### config.mk
export PLATFORM = asap7
export DESIGN_NAME = datapath_cmd_sequencer
export DESIGN_NICKNAME = d
export VERILOG_FILES = /design/src/rtl/datapath_cmd_sequencer.sv
export SDC_FILE = /design/constraint.sdc
export NUM_CORES = 1
export LEC_CHECK = 0
export ABC_CLOCK_PERIOD_IN_PS = 530
export BUFFER_PORTS_ARGS = -buffer_cell BUFx3_ASAP7_75t_R
export CAP_MARGIN = 15
export CORE_MARGIN = 2.5
export CORE_UTILIZATION = 60
export CORNER = WC
export DETAILED_ROUTE_END_ITERATION = 6
export PLACE_DENSITY = 0.79
export SYNTH_ARGS = -nofsm -noshare
export SYNTH_HDL_FRONTEND = slang
export SYNTH_SLANG_ARGS = --single-unit
### constraint.sdc
# times in ps, capacitances in fF
create_clock -name clock -period 530 [get_ports clock]
set_input_delay 79.5 -clock clock [delete_from_list [all_inputs] [get_ports clock]]
set_output_delay 79.5 -clock clock [all_outputs]
set_load 10 [all_outputs]
### src/rtl/datapath_cmd_sequencer.sv
// datapath_cmd_sequencer
//   Buffers datapath control words in a small FIFO and issues each one to the
//   register-file/ALU datapath for cmd_rep+1 consecutive clock edges. The
//   datapath status is captured at the final execution of every command, and
//   done pulses for one cycle afterwards.
//
//   Optional build macro: DPSEQ_ZERO_EXIT_EN
//     Defined   - status[ZERO_BIT]=1 at an execution edge ends the command early.
//     Undefined - status is only captured into last_status.
//
// Ports
//   clock, reset              rising-edge clock, asynchronous active-low reset
//   cmd_valid / cmd_ready     command handshake; accepted when both are high
//   cmd_da/sa/sb/w/k/bs/fs    control word fields
//   cmd_rep                   extra repetitions (word executes cmd_rep+1 times)
//   da/sa/sb/w/k/bs/fs        control outputs to the datapath
//   status                    datapath status flags
//   busy                      a command is executing or the FIFO is non-empty
//   done                      one-cycle pulse after a command's final execution
//   last_status               status captured at the last completed command
module datapath_cmd_sequencer #(
   parameter int unsigned DEPTH    = 4,
   parameter int unsigned REP_W    = 4,
   parameter int unsigned ZERO_BIT = 0
) (
   input  logic             clock,
   input  logic             reset,
   input  logic             cmd_valid,
   output logic             cmd_ready,
   input  logic [4:0]       cmd_da,
   input  logic [4:0]       cmd_sa,
   input  logic [4:0]       cmd_sb,
   input  logic             cmd_w,
   input  logic [63:0]      cmd_k,
   input  logic             cmd_bs,
   input  logic [4:0]       cmd_fs,
   input  logic [REP_W-1:0] cmd_rep,
   output logic [4:0]       da,
   output logic [4:0]       sa,
   output logic [4:0]       sb,
   output logic             w,
   output logic [63:0]      k,
   output logic             bs,
   output logic [4:0]       fs,
   input  logic [3:0]       status,
   output logic             busy,
   output logic             done,
   output logic [3:0]       last_status
);

   localparam int unsigned PTR_W  = (DEPTH > 1) ? $clog2(DEPTH) : 1;
   // Control word without the repeat field, then with it in the low bits.
   localparam int unsigned CUR_W  = 5 + 5 + 5 + 1 + 64 + 1 + 5;
   localparam int unsigned WORD_W = CUR_W + REP_W;

   localparam logic [PTR_W:0]   CNT_FULL = (PTR_W+1)'(DEPTH);
   localparam logic [PTR_W:0]   CNT_ONE  = (PTR_W+1)'(1);
   localparam logic [PTR_W-1:0] PTR_ONE  = PTR_W'(1);
   localparam logic [REP_W-1:0] REP_ONE  = REP_W'(1);

`ifdef DPSEQ_ZERO_EXIT_EN
   localparam logic ZERO_EXIT_EN = 1'b1;
`else
   localparam logic ZERO_EXIT_EN = 1'b0;
`endif

   typedef enum logic {StIdle, StIssue} state_e;

   state_e            state_q, state_d;
   logic [WORD_W-1:0] mem_q [DEPTH];
   logic [PTR_W-1:0]  wr_ptr_q, rd_ptr_q;
   logic [PTR_W:0]    count_q;
   logic [CUR_W-1:0]  cur_q;
   logic [REP_W-1:0]  rep_cnt_q;
   logic              done_q;
   logic [3:0]        last_status_q;

   logic              full, empty, push, pop, complete, cur_w;
   logic [WORD_W-1:0] head;

   // ---------------------------------------------------------------------
   // FIFO
   // ---------------------------------------------------------------------
   assign full      = (count_q == CNT_FULL);
   assign empty     = (count_q == '0);
   // Depends on occupancy only; held low while reset is asserted.
   assign cmd_ready = reset & ~full;
   assign push      = cmd_valid & cmd_ready;
   assign head      = mem_q[rd_ptr_q];

   always_ff @(posedge clock) begin
      if (push) begin
         mem_q[wr_ptr_q] <= {cmd_da, cmd_sa, cmd_sb, cmd_w, cmd_k, cmd_bs, cmd_fs, cmd_rep};
      end
   end

   always_ff @(posedge clock or negedge reset) begin
      if (!reset) begin
         wr_ptr_q <= '0;
         rd_ptr_q <= '0;
         count_q  <= '0;
      end else begin
         if (push) wr_ptr_q <= wr_ptr_q + PTR_ONE;
         if (pop)  rd_ptr_q <= rd_ptr_q + PTR_ONE;
         unique case ({push, pop})
            2'b10:   count_q <= count_q + CNT_ONE;
            2'b01:   count_q <= count_q - CNT_ONE;
            default: count_q <= count_q;
         endcase
      end
   end

   // ---------------------------------------------------------------------
   // Sequencing FSM
   // ---------------------------------------------------------------------
   // Final execution of the current word happens at this edge.
   assign complete = (state_q == StIssue) &
                     ((rep_cnt_q == '0) | (ZERO_EXIT_EN & status[ZERO_BIT]));

   always_ff @(posedge clock or negedge reset) begin
      if (!reset) state_q <= StIdle;
      else        state_q <= state_d;
   end

   always_comb begin
      state_d = state_q;
      unique case (state_q)
         StIdle:  if (!empty) state_d = StIssue;
         StIssue: if (complete && empty) state_d = StIdle;
         default: state_d = StIdle;
      endcase
   end

   always_comb begin
      pop = 1'b0;
      w   = 1'b0;
      unique case (state_q)
         StIdle:  pop = ~empty;
         StIssue: begin
            pop = complete & ~empty;
            w   = cur_w;
         end
         default: ;
      endcase
   end

   // ---------------------------------------------------------------------
   // Current word, repeat counter, completion reporting
   // ---------------------------------------------------------------------
   always_ff @(posedge clock or negedge reset) begin
      if (!reset) begin
         cur_q         <= '0;
         rep_cnt_q     <= '0;
         done_q        <= 1'b0;
         last_status_q <= '0;
      end else begin
         done_q <= complete;
         if (complete) last_status_q <= status;
         if (pop) begin
            cur_q     <= head[WORD_W-1:REP_W];
            rep_cnt_q <= head[REP_W-1:0];
         end else if (complete) begin
            // Early exit may leave repetitions; drop them.
            rep_cnt_q <= '0;
         end else if (state_q == StIssue) begin
            rep_cnt_q <= rep_cnt_q - REP_ONE;
         end
      end
   end

   assign {da, sa, sb, cur_w, k, bs, fs} = cur_q;
   assign busy        = (state_q == StIssue) | ~empty;
   assign done        = done_q;
   assign last_status = last_status_q;

endmodule

# Word-level counts from Yosys, hierarchy flattened
# Memory sizes are Yosys's and may differ from the RTL's.
# Cells that the tools add are included.
# Widths: inputs -> output; s select.
[op_classes] addsub=5 eq_ne=3 n_mux=11 bitwise=8 reduce_logical=5
[ops] cell="$mux 4" n=3
[ops] cell="$pmux 3 s2" n=1
[ops] cell="$mux 1" n=5
[ops] cell="$add 2x1->2 const B" n=2
[ops] cell="$and 1x1->1" n=4
[ops] cell="$logic_not 4->1" n=1
[ops] cell="$pmux 1 s2" n=2
[ops] cell="$sub 4x1->4 const B" n=1
[ops] cell="$add 3x1->3 const B" n=1
[ops] cell="$eq 3x3->1 const B" n=1
[ops] cell="$logic_not 3->1" n=1
[ops] cell="$not 1->1" n=3
[ops] cell="$reduce_bool 3->1" n=1
[ops] cell="$sub 3x1->3 const B" n=1
[ops] cell="$eq 2x1->1 const B" n=1
[ops] cell="$eq 2x2->1 const B" n=1
[ops] cell="$reduce_bool 2->1" n=1
[ops] cell="$logic_and 1x1->1" n=1
[ops] cell="$or 1x1->1" n=1
[totals] ff_bits=103 ram_bits=360 output_inout_bits=93 word_cells=41 mem_count=1
[mem_list] name="mem_q" words=4 word_bits=90 read_ports=1 rd_ports_with_merged_regs=0 write_ports=1 line_no="70" rtl="logic [WORD_W-1:0] mem_q [DEPTH];"

# Logic depth before layout (Yosys ltp)
# Gate-level depths: netlist of run 1.
[depth] depth_word=6 mapped_depth=7 ltp_nobuf=4

# Least setup slack after synthesis of run 1
# OpenSTA, ideal clock, no wires.
[synth_timing] kind="register to register" start="reg count_q[1]" end="reg rep_cnt_q[3]" setup_ps=38.5 arrival_ps=365.0 required_ps=491.5 path_slack_ps=126.5 stages_incl_launch_ff=7 path_buffers=2 period_less_slack_ps=403.5 cell_sequence="DFFASRHQNx1 -> NAND3x1 -> OA21x2 -> BUFx2 -> BUFx2 -> OAI21x1 -> OAI21x1"
[synth_via] elab_chain_len=5
[synth_rtl] element="start: declaration" line_no="72" rtl="logic [PTR_W:0] count_q;"
[synth_rtl] element="start signal: assignment" line_no="106" rtl="2'b10: count_q <= count_q + CNT_ONE;"
[synth_rtl] element="start signal: assignment" line_no="107" rtl="2'b01: count_q <= count_q - CNT_ONE;"
[synth_rtl] element="start signal: assignment" line_no="108" rtl="default: count_q <= count_q;"
[synth_rtl] element="$logic_not 3->1 (*)" line_no="85" rtl="assign empty = (count_q == '0);"
[synth_rtl] element="$not 1->1 (*)" line_no="138, 140"
[synth_rtl] element="$and 1x1->1" line_no="140" rtl="pop = complete & ~empty;"
[synth_rtl] element="$pmux 1 s2 (*)" line_no="137" rtl="unique case (state_q)"
[synth_rtl] element="$reduce_bool 3->1 (no line) or $mux 4 (tied branches)"
[synth_rtl] element="end signal: assignment" line_no="161" rtl="rep_cnt_q <= head[REP_W-1:0];"
[synth_rtl] element="end signal: assignment" line_no="166" rtl="rep_cnt_q <= rep_cnt_q - REP_ONE;"
[synth_rtl] element="end: declaration" line_no="74" rtl="logic [REP_W-1:0] rep_cnt_q;"
# Mark *: on every way between the ends. The rest lies on a longest branch, timed or not.
# A chain may end at the register's enable or synchronous reset.

# Final worst setup path of run 1
[layout_timing] start="reg count_q[1]" end="mem mem_q[1][61] (netlist name)"
[layout_via] elab_chain_len=6
[layout_rtl] element="$eq 3x3->1" line_no="84" rtl="assign full = (count_q == CNT_FULL);"
[layout_rtl] element="$not 1->1" line_no="87" rtl="assign cmd_ready = reset & ~full;"
[layout_rtl] element="$and 1x1->1" line_no="87"
[layout_rtl] element="$and 1x1->1" line_no="88" rtl="assign push = cmd_valid & cmd_ready;"
[layout_rtl] element="$mux 1" line_no="92" rtl="if (push) begin"
[layout_rtl] element="$mux 1 (not written as such)" line_no="93" rtl="mem_q[wr_ptr_q] <= {cmd_da, cmd_sa, cmd_sb, cmd_w, cmd_k, cmd_bs, cmd_fs, cmd_rep};"
[layout_rtl] element="end: declaration" line_no="70"
# Every way passes these cells.

==> results of run 1 <==
==> cell usage after synthesis, types with 2 or more instances <==
master,number
XNOR2x2,6
AO21x1,99
NAND2x2,4
OA211x2,181
BUFx3,18
AND2x2,3
OR2x2,3
OA21x2,93
OR3x1,88
NOR2x1,9
BUFx6f,30
AO21x2,270
INVx1,462
AND3x1,362
DFFASRHQNx1,103
OAI21x1,4
DFFHQNx1,360
OR4x1,2
NAND2x1,181
BUFx2,234
==> final cells by class <==
cell class / count / area share
tap: 166 / 0.0142
clock inverter: 8 / 0.00270
multi-input combinational: 1312 / 0.372
tie: 103 / 0.0132
clock buffer: 40 / 0.0308
sequential: 463 / 0.423
timing repair buffer: 332 / 0.0840
inverter: 462 / 0.0597
==> where the power goes <==
part	total [W]	switching [W]	internal, W
Combinational	0.00225	0.00123	0.00102
Clock	0.000613	0.000282	0.000331
Sequential	0.00172	0.000180	0.00154
Total	0.00459	0.00169	0.00290
==> state kept, by name (all words and copies together), names as in the netlist <==
register,count
last_status,4
count_q,3
rep_cnt_q,4
state_q,1
cur_q,86
rd_ptr_q,2
wr_ptr_q,2
mem_q,360
done,1
==> worst max-delay path: cells and delay by family, from the launching register on <==
| kind | cells | cell delay, ps |
|---|---|---|
| flip-flops | 1 | 101 |
| AND/OR/NAND/NOR | 2 | 96 |
| buffers and inverters | 2 | 145 |
| AO/OA/AOI/OAI | 2 | 90 |
==> path summary, 6_finish.rpt <==
kind	cells past startpoint	start	end
max in group asynchronous	4	reset	cur_q[78]
setup reg to reg	6	count_q[1]	mem_q[1][61]
setup / recovery	6	count_q[1]	mem_q[1][61]
hold reg to reg	1	rep_cnt_q[3]	rep_cnt_q[3]
hold / removal	4	cmd_sa[0]	mem_q[3][80]
min in group asynchronous	3	reset	rep_cnt_q[3]
==> metrics by stage <==
step / hold WS (ps) / std cells / cell area [um^2] / total power (W) / setup slack (ps)
5_1_grt: 7.75 / 2886 / 340 / 0.00474 / 0.0960
3_5_place_dp: 82.5 / 2735 / 321 / 0.00398 / 50.3
4_1_cts: 9.94 / 2886 / 340 / 0.00459 / 17.4
3_3_place_gp: 81.5 / 2735 / 321 / 0.00395 / 54.1
6_report: 15.3 / 2886 / 340 / 0.00459 / 17.5
2_1_floorplan: 51.3 / 2623 / 318 / 0.00376 / 127
==> metal layers <==
| metal | global-route usage | share of wire | vias up |
|---|---|---|---|
| M7 | 0 | 0 | - |
| M6 | 0 | 0 | 0 |
| M5 | 0.0223 | 0.036 | 2 |
| M4 | 0.0263 | 0.13 | 186 |
| M3 | 0.202 | 0.48 | 1527 |
| M2 | 0.235 | 0.36 | 11900 |
| M1 | - | - | 8386 |
==> repair_timing <==
action | 4_1_cts | 5_1_grt
setup buffers | 4 | 0
hold buffers | 99 | 0
endpoints found under the hold margin | 390 | 0
setup endpoints to repair | 1 | 0
==> kinds of logic (layout without fill, tap and decap cells) <==
family,after synthesis,after routing
AO/OA/AOI/OAI,650,650
XOR/XNOR,6,6
buffers and inverters,745,842
flip-flops,463,463
other,1,103
AND/OR/NAND/NOR,656,656
==> results.md, run 1 <==
- The peak clock frequency supported by timing is around 2000 MHz.
- The final number of hold-violating endpoints is 0.
- The endpoint kind of the worst setup timing path is a flop.
- The mean instance size in the synthesized netlist is ~0.12 um^2.
- The number of library cell types mapped by synthesis is 29.
- The total negative slack is 0 ps.
- The complex-gate fraction of the synthesized area was 0.216.
- Walking the worst path, the cells encountered are BUFx2 -> NAND2x2 -> OA211x2 -> BUFx5 -> AND3x1 -> AO21x2.
- The flip-flop cell with the highest count after synthesis is DFFHQNx1.
- Summing over every cut layer, the via total after detailed routing is 22000.
- The filler cell count is around 2600.
- The flow ran to the end, and the final reports show no timing, DRC or antenna violations.
- The first-pass GRT wire length is 10.3 mm.
- The height of the die is approximately 28 um.
- Leaving out fill and tap cells, the most frequent cell in the layout is INVx1.
- The routability-driven placement congestion ratio is between 0.5 and 0.6.
- The endpoint required time on the critical path is between 600 and 700 ps.
- Summing all flip-flop and latch instances after layout gives between 100 and 150 um^2.
- Counting the buffers created by CTS gives 26.
- The proportion of register bits with asynchronous set or reset after synthesis is 0.222.
- The gate count after technology mapping is 2521.
- On the critical path, the stage with the largest delay is an instance of DFFASRHQNx1.
- The standard-cell row count is slightly above 80.
- Between clock sinks in the finished design, the worst skew comes to around 18 ps.
- Setup repair after global routing left no endpoint under its margin.
- At the end of the flow the core is filled with cells to 0.666.
- The floorplan step defined a die boundary enclosing just under 800 um^2.
- The total power divided by cell area is 13500 nW/um^2.
- In this run the tightest slew margin relative to its limit is 0.178.
- The basic-gate share of the synthesized area counting and, or, nand and nor cells is 0.184.
- The later pin in the worst-skew pair is clocked with a latency of approximately 140 ps.
- The critical path is of the flop to flop type.
- The maximum clock path buffer count is 3.
- Using the TritonRoute via totals, the vias-per-cell ratio works out to about 7.6.
- After detailed routing, the M4 layer carries between 800 and 900 um of wire.
- The initial utilization of the core area, before any placement, comes to 0.615.
- The analysis attributes to cell leakage a power of between 3000 and 4000 nW.
- STA puts the critical path data arrival time at ~620 ps.
- At the end of the flow, the number of nets in the layout was about 2800.
- The reg2reg setup slack is ~18 ps.
- In the layout the commonest cells are INVx1 (459), AND3x1 (362), DFFHQNx1 (360).
- The global-route total usage across every layer is 0.0999.
- Across the run, the number of max-cap violations was 0.
- The maximum resistive drop on vdd is approximately 6800 uV.
- The post-synthesis share of cell area spent on xor and xnor gates is 0.00307.
- In this run the worst hold path is classified as input port to flop.
- The remaining number of nets flagged by the antenna check after routing is 0.
- The count of pins over their slew limit is 0.
- The deepest level of the CTS H-tree is 1.
- Of all cell types, the one taking the most synthesized area is DFFHQNx1.
- In the detailed route, the total length drawn on M3 is 3.18 mm.
- The detail-routed net length per standard cell is 2.31 um.
- Clock-pin slew was measured on the worst setup and hold paths at 27 ps.
- The share of the Yosys chip area taken by registers is 0.459.
- The count of state elements after synthesis is 463.
- The multi-input combinational cells in the finished layout cover a total of 126 um^2.
- The number of instances resized during post-cts repair is 0.
- The largest family of logic cells by synthesized area is compound AO/OA/AOI/OAI gates.
- For this block, wires on M2 add up to 2.37 mm.
- Ranked by total cell area, the synthesized netlist is headed by DFFHQNx1 (33%), DFFASRHQNx1 (12%), AND3x1 (10%).
- Entering global routing, the biggest net connects 91 pins.
- The minimum clock period is 512 ps.
- The post-synthesis to final-layout area growth is 8.36%.
- Of all nets on the critical path, the largest fanout is between 80 and 90.
- The warning count from the yosys run is 1.
- The half-perimeter wire length after detailed placement is a little over 4 mm.
- The count of input and output buffers is between 150 and 200.
- The final wirelength is 6.67 mm.
- The worst setup path is launched from a flop.
- The slew at the pin with the worst max-slew slack is between 200 and 300 ps.
- The via count of the first global-routing pass is 20000.
- The number of remaining DRC errors is 0.
- The adder-cell share of the synthesized area is 0.
- The placeable core area is 511 um^2.
- On the worst path, the slowest cell contributes a delay of ~100 ps.
- Summed over all layers, the global routing overflow is 0.
- The DRC marker count from the first detailed-route iteration is 585.
- The fraction of final layout cells with drive strength greater than 1 is 0.347.
- Of the post-synthesis cell area, the dominant cell type holds 0.334.
- The mapped cell area is 314 um^2.
- In this run the count of I/O pins placed on the die edge is 190.
- The number of optimization iterations in the first detailed-route pass is 4.
- The clock tree root driver cell is BUFx8.
- The die is 27.9 um wide.
- The count of final setup violators is 0.
- The count of clock tree sinks is 463.
- The repair_antennas step left the layout with diodes totalling 0.
- The post-route fraction of the period consumed by the critical path is 0.967.
- The clock tree from TritonCTS is built.
No activity file was read; power rests on OpenSTA's default activity.
==> inputs of run 2 (changes only) <==
Settings changed: ABC_CLOCK_PERIOD_IN_PS 530 to 480.
Clock period 530 ps to 480 ps, I/O delays scaled along.
==> run 2 against run 1 <==
Core utilization increased by 0.67 points. Global-route usage increased by 0.25 points. Non-clock buffer count increased by 20. Final cell count increased by 0.69%. Clock skew decreased by 2.9 ps. Hold slack got worse by 10 ps. Clock-buffer cell count increased by 3. Total power increased by 12%. Combinational power increased by 12%.
==> results.md, run 2 (synthesized netlist as in run 1, its figures left out) <==
- The maximum fanout encountered on the critical timing path is ~100.
- The post-route fraction of the period consumed by the critical path is 0.992.
- The count of nets left with antenna violations once routing finished came out at 0.
- The reported max-cap violation count is 0.
- In the final layout, the share of cells above drive strength 1 is 0.352.
- In this run the number of H-tree levels came out at 1.
- The register with the most flip-flops in the layout has 360 of them.
- On the final layout, the worst hold slack is 4.94 ps.
- The number of buffers created by CTS is 26.
- Together, buffers and inverters on the worst path number 2.
- The relative max-transition margin is 0.307.
- The net count reported at finish is between 2000 and 3000.
- For this block, the initial DRC count from the detailed router was between 500 and 600.
- No sink is reached through more buffers than the 3 on the longest clock path.
- The diode insertion count for antenna repair is 0.
- The data arrival time at the worst-slack endpoint is 588 ps.
- The routability-driven placement congestion ratio is roughly 0.55.
- The clock tree root driver cell is BUFx8.
- In the routed design, unresolved DRC markers number 0.
- The minimum clock period is approximately 480 ps.
- The endpoint required time on the critical path is 592 ps.
- The total die area is 777 um^2.
- The insertion delay of the later-clocked pin in the worst-skew pair is 141 ps.
- The library cell used most frequently in the layout, excluding fill and tap cells, is INVx1.
- Dividing total power by cell area gives a power density of approximately 15000 nW/um^2.
- Traced cell by cell, the critical path runs through BUFx3 -> NAND2x2 -> OA211x2 -> BUFx8 -> AND3x1 -> AO21x1.
- The post-route clock skew is around 15 ps.
- Port buffering added 189 buffers.
- IR analysis of the VDD net gives a maximum drop of approximately 7700 uV.
- The register cell area after layout is 144 um^2.
- The multi-input combinational cells in the finished layout cover a total of between 100 and 150 um^2.
- The standby leakage power is 3910 nW.
- The global-route total usage across every layer is 0.102.
- The library cells used most frequently in the layout, excluding fill and tap cells, are INVx1 (458), AND3x1 (362), DFFHQNx1 (360).
- The largest registers in the layout are mem_q x360, cur_q x86.
- The startpoint of the worst-slack reg-to-reg timing path is count_q[0].
- The share of the core filled with cells in the final layout is 0.673.
- The worst register-to-register path ends at mem_q[3][71].
- For this run, the top clock speed supported by timing is between 2000 and 2500 MHz.
- The height of the die is roughly 28 um.
- The floorplan step set the die width to 27.9 um.
- The count of pins over their slew limit is 0.
- 190 I/O pins were placed.
- The flow ran to the end, and the final reports show no timing, DRC or antenna violations.
- The depth of the worst register-to-register path is 6.
- The cell family contributing the most delay on the critical path is buffers and inverters.
- Setup repair after global routing could not meet its margin everywhere.
- The path category of the worst min-delay check is input port to asynchronous set/reset pin.
- The slew at the pin with the worst max-slew slack is approximately 220 ps.
- The final wirelength is 6.84 mm.
- After floorplanning, the core was sized to cover 511 um^2.
- The routed layout has around 22000 vias.
- The count of clock tree sinks is approximately 460.
- The clock-pin slew on the worst setup and hold paths is 26 ps.
- The first global-routing pass estimated roughly 11 mm of wire.
- After global routing the overflow that remains totals 0.
- The half-perimeter wire length after detailed placement is between 4 and 5 mm.
- In the routed layout, each cell is associated on average with a via count of 7.58.
- Setup violations remaining at the end of the flow were counted as 0.
- The final number of hold-violating endpoints came to 0.
- The effective utilization at floorplan is 0.615.
- The filler cell count is approximately 2600.
- The post-synthesis to final-layout area growth is 9.45%.
- The startpoint type of the worst setup path is a flop.
- The via count of the first global-routing pass came to 20100.
- The worst setup path is captured at a flop.
- By startpoint and endpoint, the worst setup path is classified as flop to flop.
- The worst register-to-register path has a setup slack of slightly below 4 ps.
- Total power for the finished layout comes to just over 0.005 W.
- The standard-cell row count is between 80 and 90.
- The cell type of the slowest stage on the worst timing path is DFFASRHQNx1.
- The number of optimization iterations in the first detailed-route pass is 4.
- For this run, the slowest stage of the critical path takes approximately 100 ps.
- The most flop-heavy register is mem_q.
- The largest net degree at the start of global routing is 100.
- TritonCTS built the clock tree.
- Dividing the detail-routed wire length by the instance count gives 2.35 um.
[run 2: changes by cell type in the layout (fill, tap and decap cells not counted), sizes merged]
| cell | delta |
|---|---|
| BUF | +23 |
| INV | -2 |
| CKINVDC | -1 |
[run 2: per-layer routing]
layer  track usage  vias up  wire [um]
M3           0.211     1531       3330
M2           0.239    11900       2390
M6               0        0          0
M5          0.0186        2        209
M1               -     8427          -
M4          0.0280      165        909
M7               0        -          0
[run 2: final cells by class]
class                           instances  area share
Tap cell                              166      0.0141
Clock inverter                          5     0.00178
Sequential cell                       463       0.419
Inverter                              462      0.0591
Clock buffer                           43      0.0323
Multi-Input combinational cell       1312       0.368
Tie cell                              103      0.0131
Timing Repair Buffer                  352      0.0923
[run 2: how the worst max path moves through the flow]
stage	to	start	cells after the start	slack (ps)
final	mem_q[3][71]	count_q[0]	6	4
after global routing	cmd_ready	count_q[0]	4	-8
after CTS	cmd_ready	count_q[0]	4	0.2
after detailed placement	mem_q[0][79]	count_q[1]	5	11
after global placement	mem_q[3][71]	count_q[1]	5	18
after floorplan	rep_cnt_q[3]	count_q[1]	6	77
[run 2: what timing repair did]
action,4_1_cts,5_1_grt
pin swaps,0,1
endpoints found under the setup margin,2,123
setup buffers,4,1
gates resized for setup,5,5
endpoints found under the hold margin,408,0
hold buffers,99,0
[run 2: where the power goes]
part           total, W  internal [W]  switching (W)
clock network  0.000699      0.000384       0.000315
registers       0.00190       0.00170       0.000196
logic           0.00253       0.00115        0.00137
[run 2: worst reg2reg max path, stage delays in order, from the launching register on]
cell,delay (ps)
DFFASRHQNx1,105
BUFx3,44
NAND2x2,27
OA211x2,61
BUFx8,89
AND3x1,95
AO21x1,26
[run 2: metrics by stage]
step	TNS (ps)	instance area [um^2]	setup slack (ps)	std cells
floorplan	0	318	76.5	2623
global placement	0	323	18.4	2752
detailed placement	0	323	10.7	2752
CTS	0	343	0.161	2903
global route	-8.06	344	-8.06	2906
finish	0	344	3.86	2906
==> inputs of run 3 (changes only) <==
Settings changed: CORE_UTILIZATION 60 to 55, PLACE_DENSITY 0.79 to 0.73.
==> run 3 against run 2 <==
Non-clock buffer count up 6. Via count about the same. Combinational power about the same. Clock-buffer cell count down 1. Final area down 0.23%. Setup slack better by 11 ps. First-iteration DRC count up 0.34%. Global-route usage down 0.57 points. Core utilization down 6.0 points. Hold slack better by 3.9 ps. Wire length up 1.5%.
==> results.md, run 3 (synthesized netlist as in run 1, its figures left out) <==
- The first global-routing pass estimated about 11 mm of wire.
- The number of optimization iterations in the first detailed-route pass is 4.
- Along the worst path, the maximum fanout reaches 64.
- The number of buffers created by CTS is 26.
- The maximum resistive drop on vdd is a little under 6000 uV.
- The routing usage on M2 is 0.227.
- The standby leakage power is a little under 4000 nW.
- Of the total power, the share spent switching nets is 0.369.
- The final global-route overflow total is 0.
- The internal power contribution is between 0.003 and 0.004 W.
- The clock passes through at most 3 buffers.
- At the end of routability-driven placement, the weighted congestion stood at approximately 0.55.
- For this design the ratio of total power to cell area is between 10000 and 15000 nW/um^2.
- The detail-routed net length per standard cell is between 2 and 2.5 um.
- After detailed routing, the number of vias per cell comes to around 7.5.
- Setup repair after global routing left no endpoint under its margin.
- The die is around 29 um tall.
- Clock tree synthesis selected as its root buffer the cell BUFx8.
- The DRC marker count from the first detailed-route iteration is ~590.
- The later pin in the worst-skew pair is clocked with a latency of 140 ps.
- In this run the worst hold path is classified as input port to flop.
- Data arrives at the worst endpoint at ~570 ps.
- In the global route stage, M4 resource usage came out at 0.0247.
- The effective utilization at floorplan is 0.561.
- The final layout contains routed wiring with a total length of 6.94 mm.
- The largest registers in the layout are mem_q x360, cur_q x86.
- The routed layout has around 22000 vias.
- The share of the core filled with cells in the final layout is 0.613.
- Subtracting the final worst setup slack from the clock period gives approximately 470 ps.
- The largest net degree at the start of global routing is 85.
- TritonCTS built the clock tree.
- The via count of the first global-routing pass is 20100.
- The final number of hold-violating endpoints is 0.
- Timing would allow up to 2150 MHz.
- In this run the tightest slew margin relative to its limit is 0.296.
- The startpoint type of the worst setup path is a flop.
- The library cell used most frequently in the layout, excluding fill and tap cells, is INVx1.
- The slew at the pin with the worst max-slew slack is between 200 and 250 ps.
- The register with the most flip-flops in the final layout is mem_q.
- The count of pins over their slew limit was 0.
- The cell count after placement is 2765.
- The startpoint identified for the worst hold timing path is cmd_sa[2].
- For this design the total switching power over the nets is 0.00188 W.
- The post-route fraction of the period consumed by the critical path is 0.969.
- The number of remaining DRC errors is 0.
- The final cell count without fillers is 2920.
- The endpoint required time on the critical path is 589 ps.
- After the last flow step, the layout net total stands at 2823.
- The die is approximately 29 um wide.
- The register with the most flip-flops in the layout has 360 of them.
- 190 I/O pins were placed.
- Between clock sinks in the finished design, the worst skew comes to about 15 ps.
- The placeable core area is between 500 and 600 um^2.
- The critical path in this run is classified as flop to flop.
- For this run, the total global-route usage over all layers was measured as 0.0966.
- The most heavily used metal layer in global routing is M2.
- The run finished with clean final reports.
- From synthesis to final layout, the design area changed by 9.21%.
- The total die area is 835 um^2.
- The count of input and output buffers is about 190.
- The remaining number of nets flagged by the antenna check after routing is 0.
- The startpoint of the worst-slack reg-to-reg timing path is count_q[1].
- The M3 usage is 0.199.
- The deepest level of the CTS H-tree is 1.
- The library cells used most frequently in the layout, excluding fill and tap cells, are INVx1 (459), AND3x1 (362), DFFHQNx1 (360).
- The relative contribution of sequential cells to total power is 0.373.
- The count of clock tree sinks is between 400 and 500.
- The half-perimeter wire length after detailed placement is between 4 and 5 mm.
- The standard-cell row count is 87.
- The clock network fraction of total power is 0.132.
- The endpoint kind of the worst setup timing path is a flop.
- Setup violations remaining at the end of the flow were counted as 0.
- In this run the worst setup path begins at count_q[1].
- The fraction of final layout cells with drive strength greater than 1 is 0.354.
- The number of antenna diodes in the final layout is 0.
- After clock tree synthesis, the clock-pin slew on the worst setup and hold paths is ~25 ps.
- Of the total power, combinational logic draws 0.495.
- The reported max-cap violation count is 0.
-- run 3: changes by cell type in the layout (fill, tap and decap cells not counted), sizes merged --
cell | before | now
BUF | 395 | 400
INV | 467 | 468
-- run 3: path summary, 6_finish.rpt --
| check | end | slack [ps] | depth (start not counted) |
|---|---|---|---|
| max in group asynchronous | cur_q[20] | 282 | 4 |
| setup / recovery | mem_q[3][57] | 15 | 6 |
| hold reg to reg | rep_cnt_q[3] | 84 | 1 |
| setup reg to reg | mem_q[3][57] | 15 | 6 |
| hold / removal | mem_q[3][82] | 9 | 4 |
| min in group asynchronous | cur_q[27] | 9 | 3 |
-- run 3: repair_timing --
action                                  CTS  global route
resized for setup                         4             3
pin swaps                                 1             1
hold buffers                             99             0
hold endpoints to repair                400             0
setup buffers                             4             4
endpoints found under the setup margin    2            38
-- run 3: final cells by class --
cell class                 count  area, um^2
clock buffer                  42        10.6
clock inverter                 6       0.452
fill                        2966         217
inverter                     462        20.3
multi-input combinational   1312         127
sequential                   463         144
tap                          174        5.07
tie                          103        4.51
timing repair buffer         358        31.2
-- run 3: worst max-delay path: stages, from the launching register on --
cell and delay [ps]:
DFFASRHQNx1 98, BUFx3 43, NAND2x2 27, OA211x2 64, BUFx5 86, AND3x1 57, AO21x1 26
-- run 3: stage by stage --
step           area (um^2)  power, W  worst slack, ps  setup TNS (ps)  hold slack [ps]
2_1_floorplan          318   0.00416             76.5               0             43.8
3_3_place_gp           324   0.00439             41.0               0             82.4
3_5_place_dp           324   0.00442             34.2               0             83.4
4_1_cts                342   0.00509            -1.55           -1.55             4.09
5_1_grt                343   0.00526            0.182               0             1.74
6_report               343   0.00509             14.8               0             8.83
-- run 3: power by group through the flow --
stage / clock network, W / registers, W / logic, W
after global placement: 0 / 0.00193 / 0.00246
final: 0.000671 / 0.00190 / 0.00252
after CTS: 0.000675 / 0.00190 / 0.00252
after detailed placement: 0 / 0.00194 / 0.00249
after global routing: 0.000700 / 0.00192 / 0.00264
after floorplan: 0 / 0.00191 / 0.00224
-- run 3: metal layers --
layer  part of all wire  wire, um
M7                    0         0
M2                 0.37      2570
M3                 0.48      3360
M4                 0.11       790
M6                    0         0
M5                0.031       218
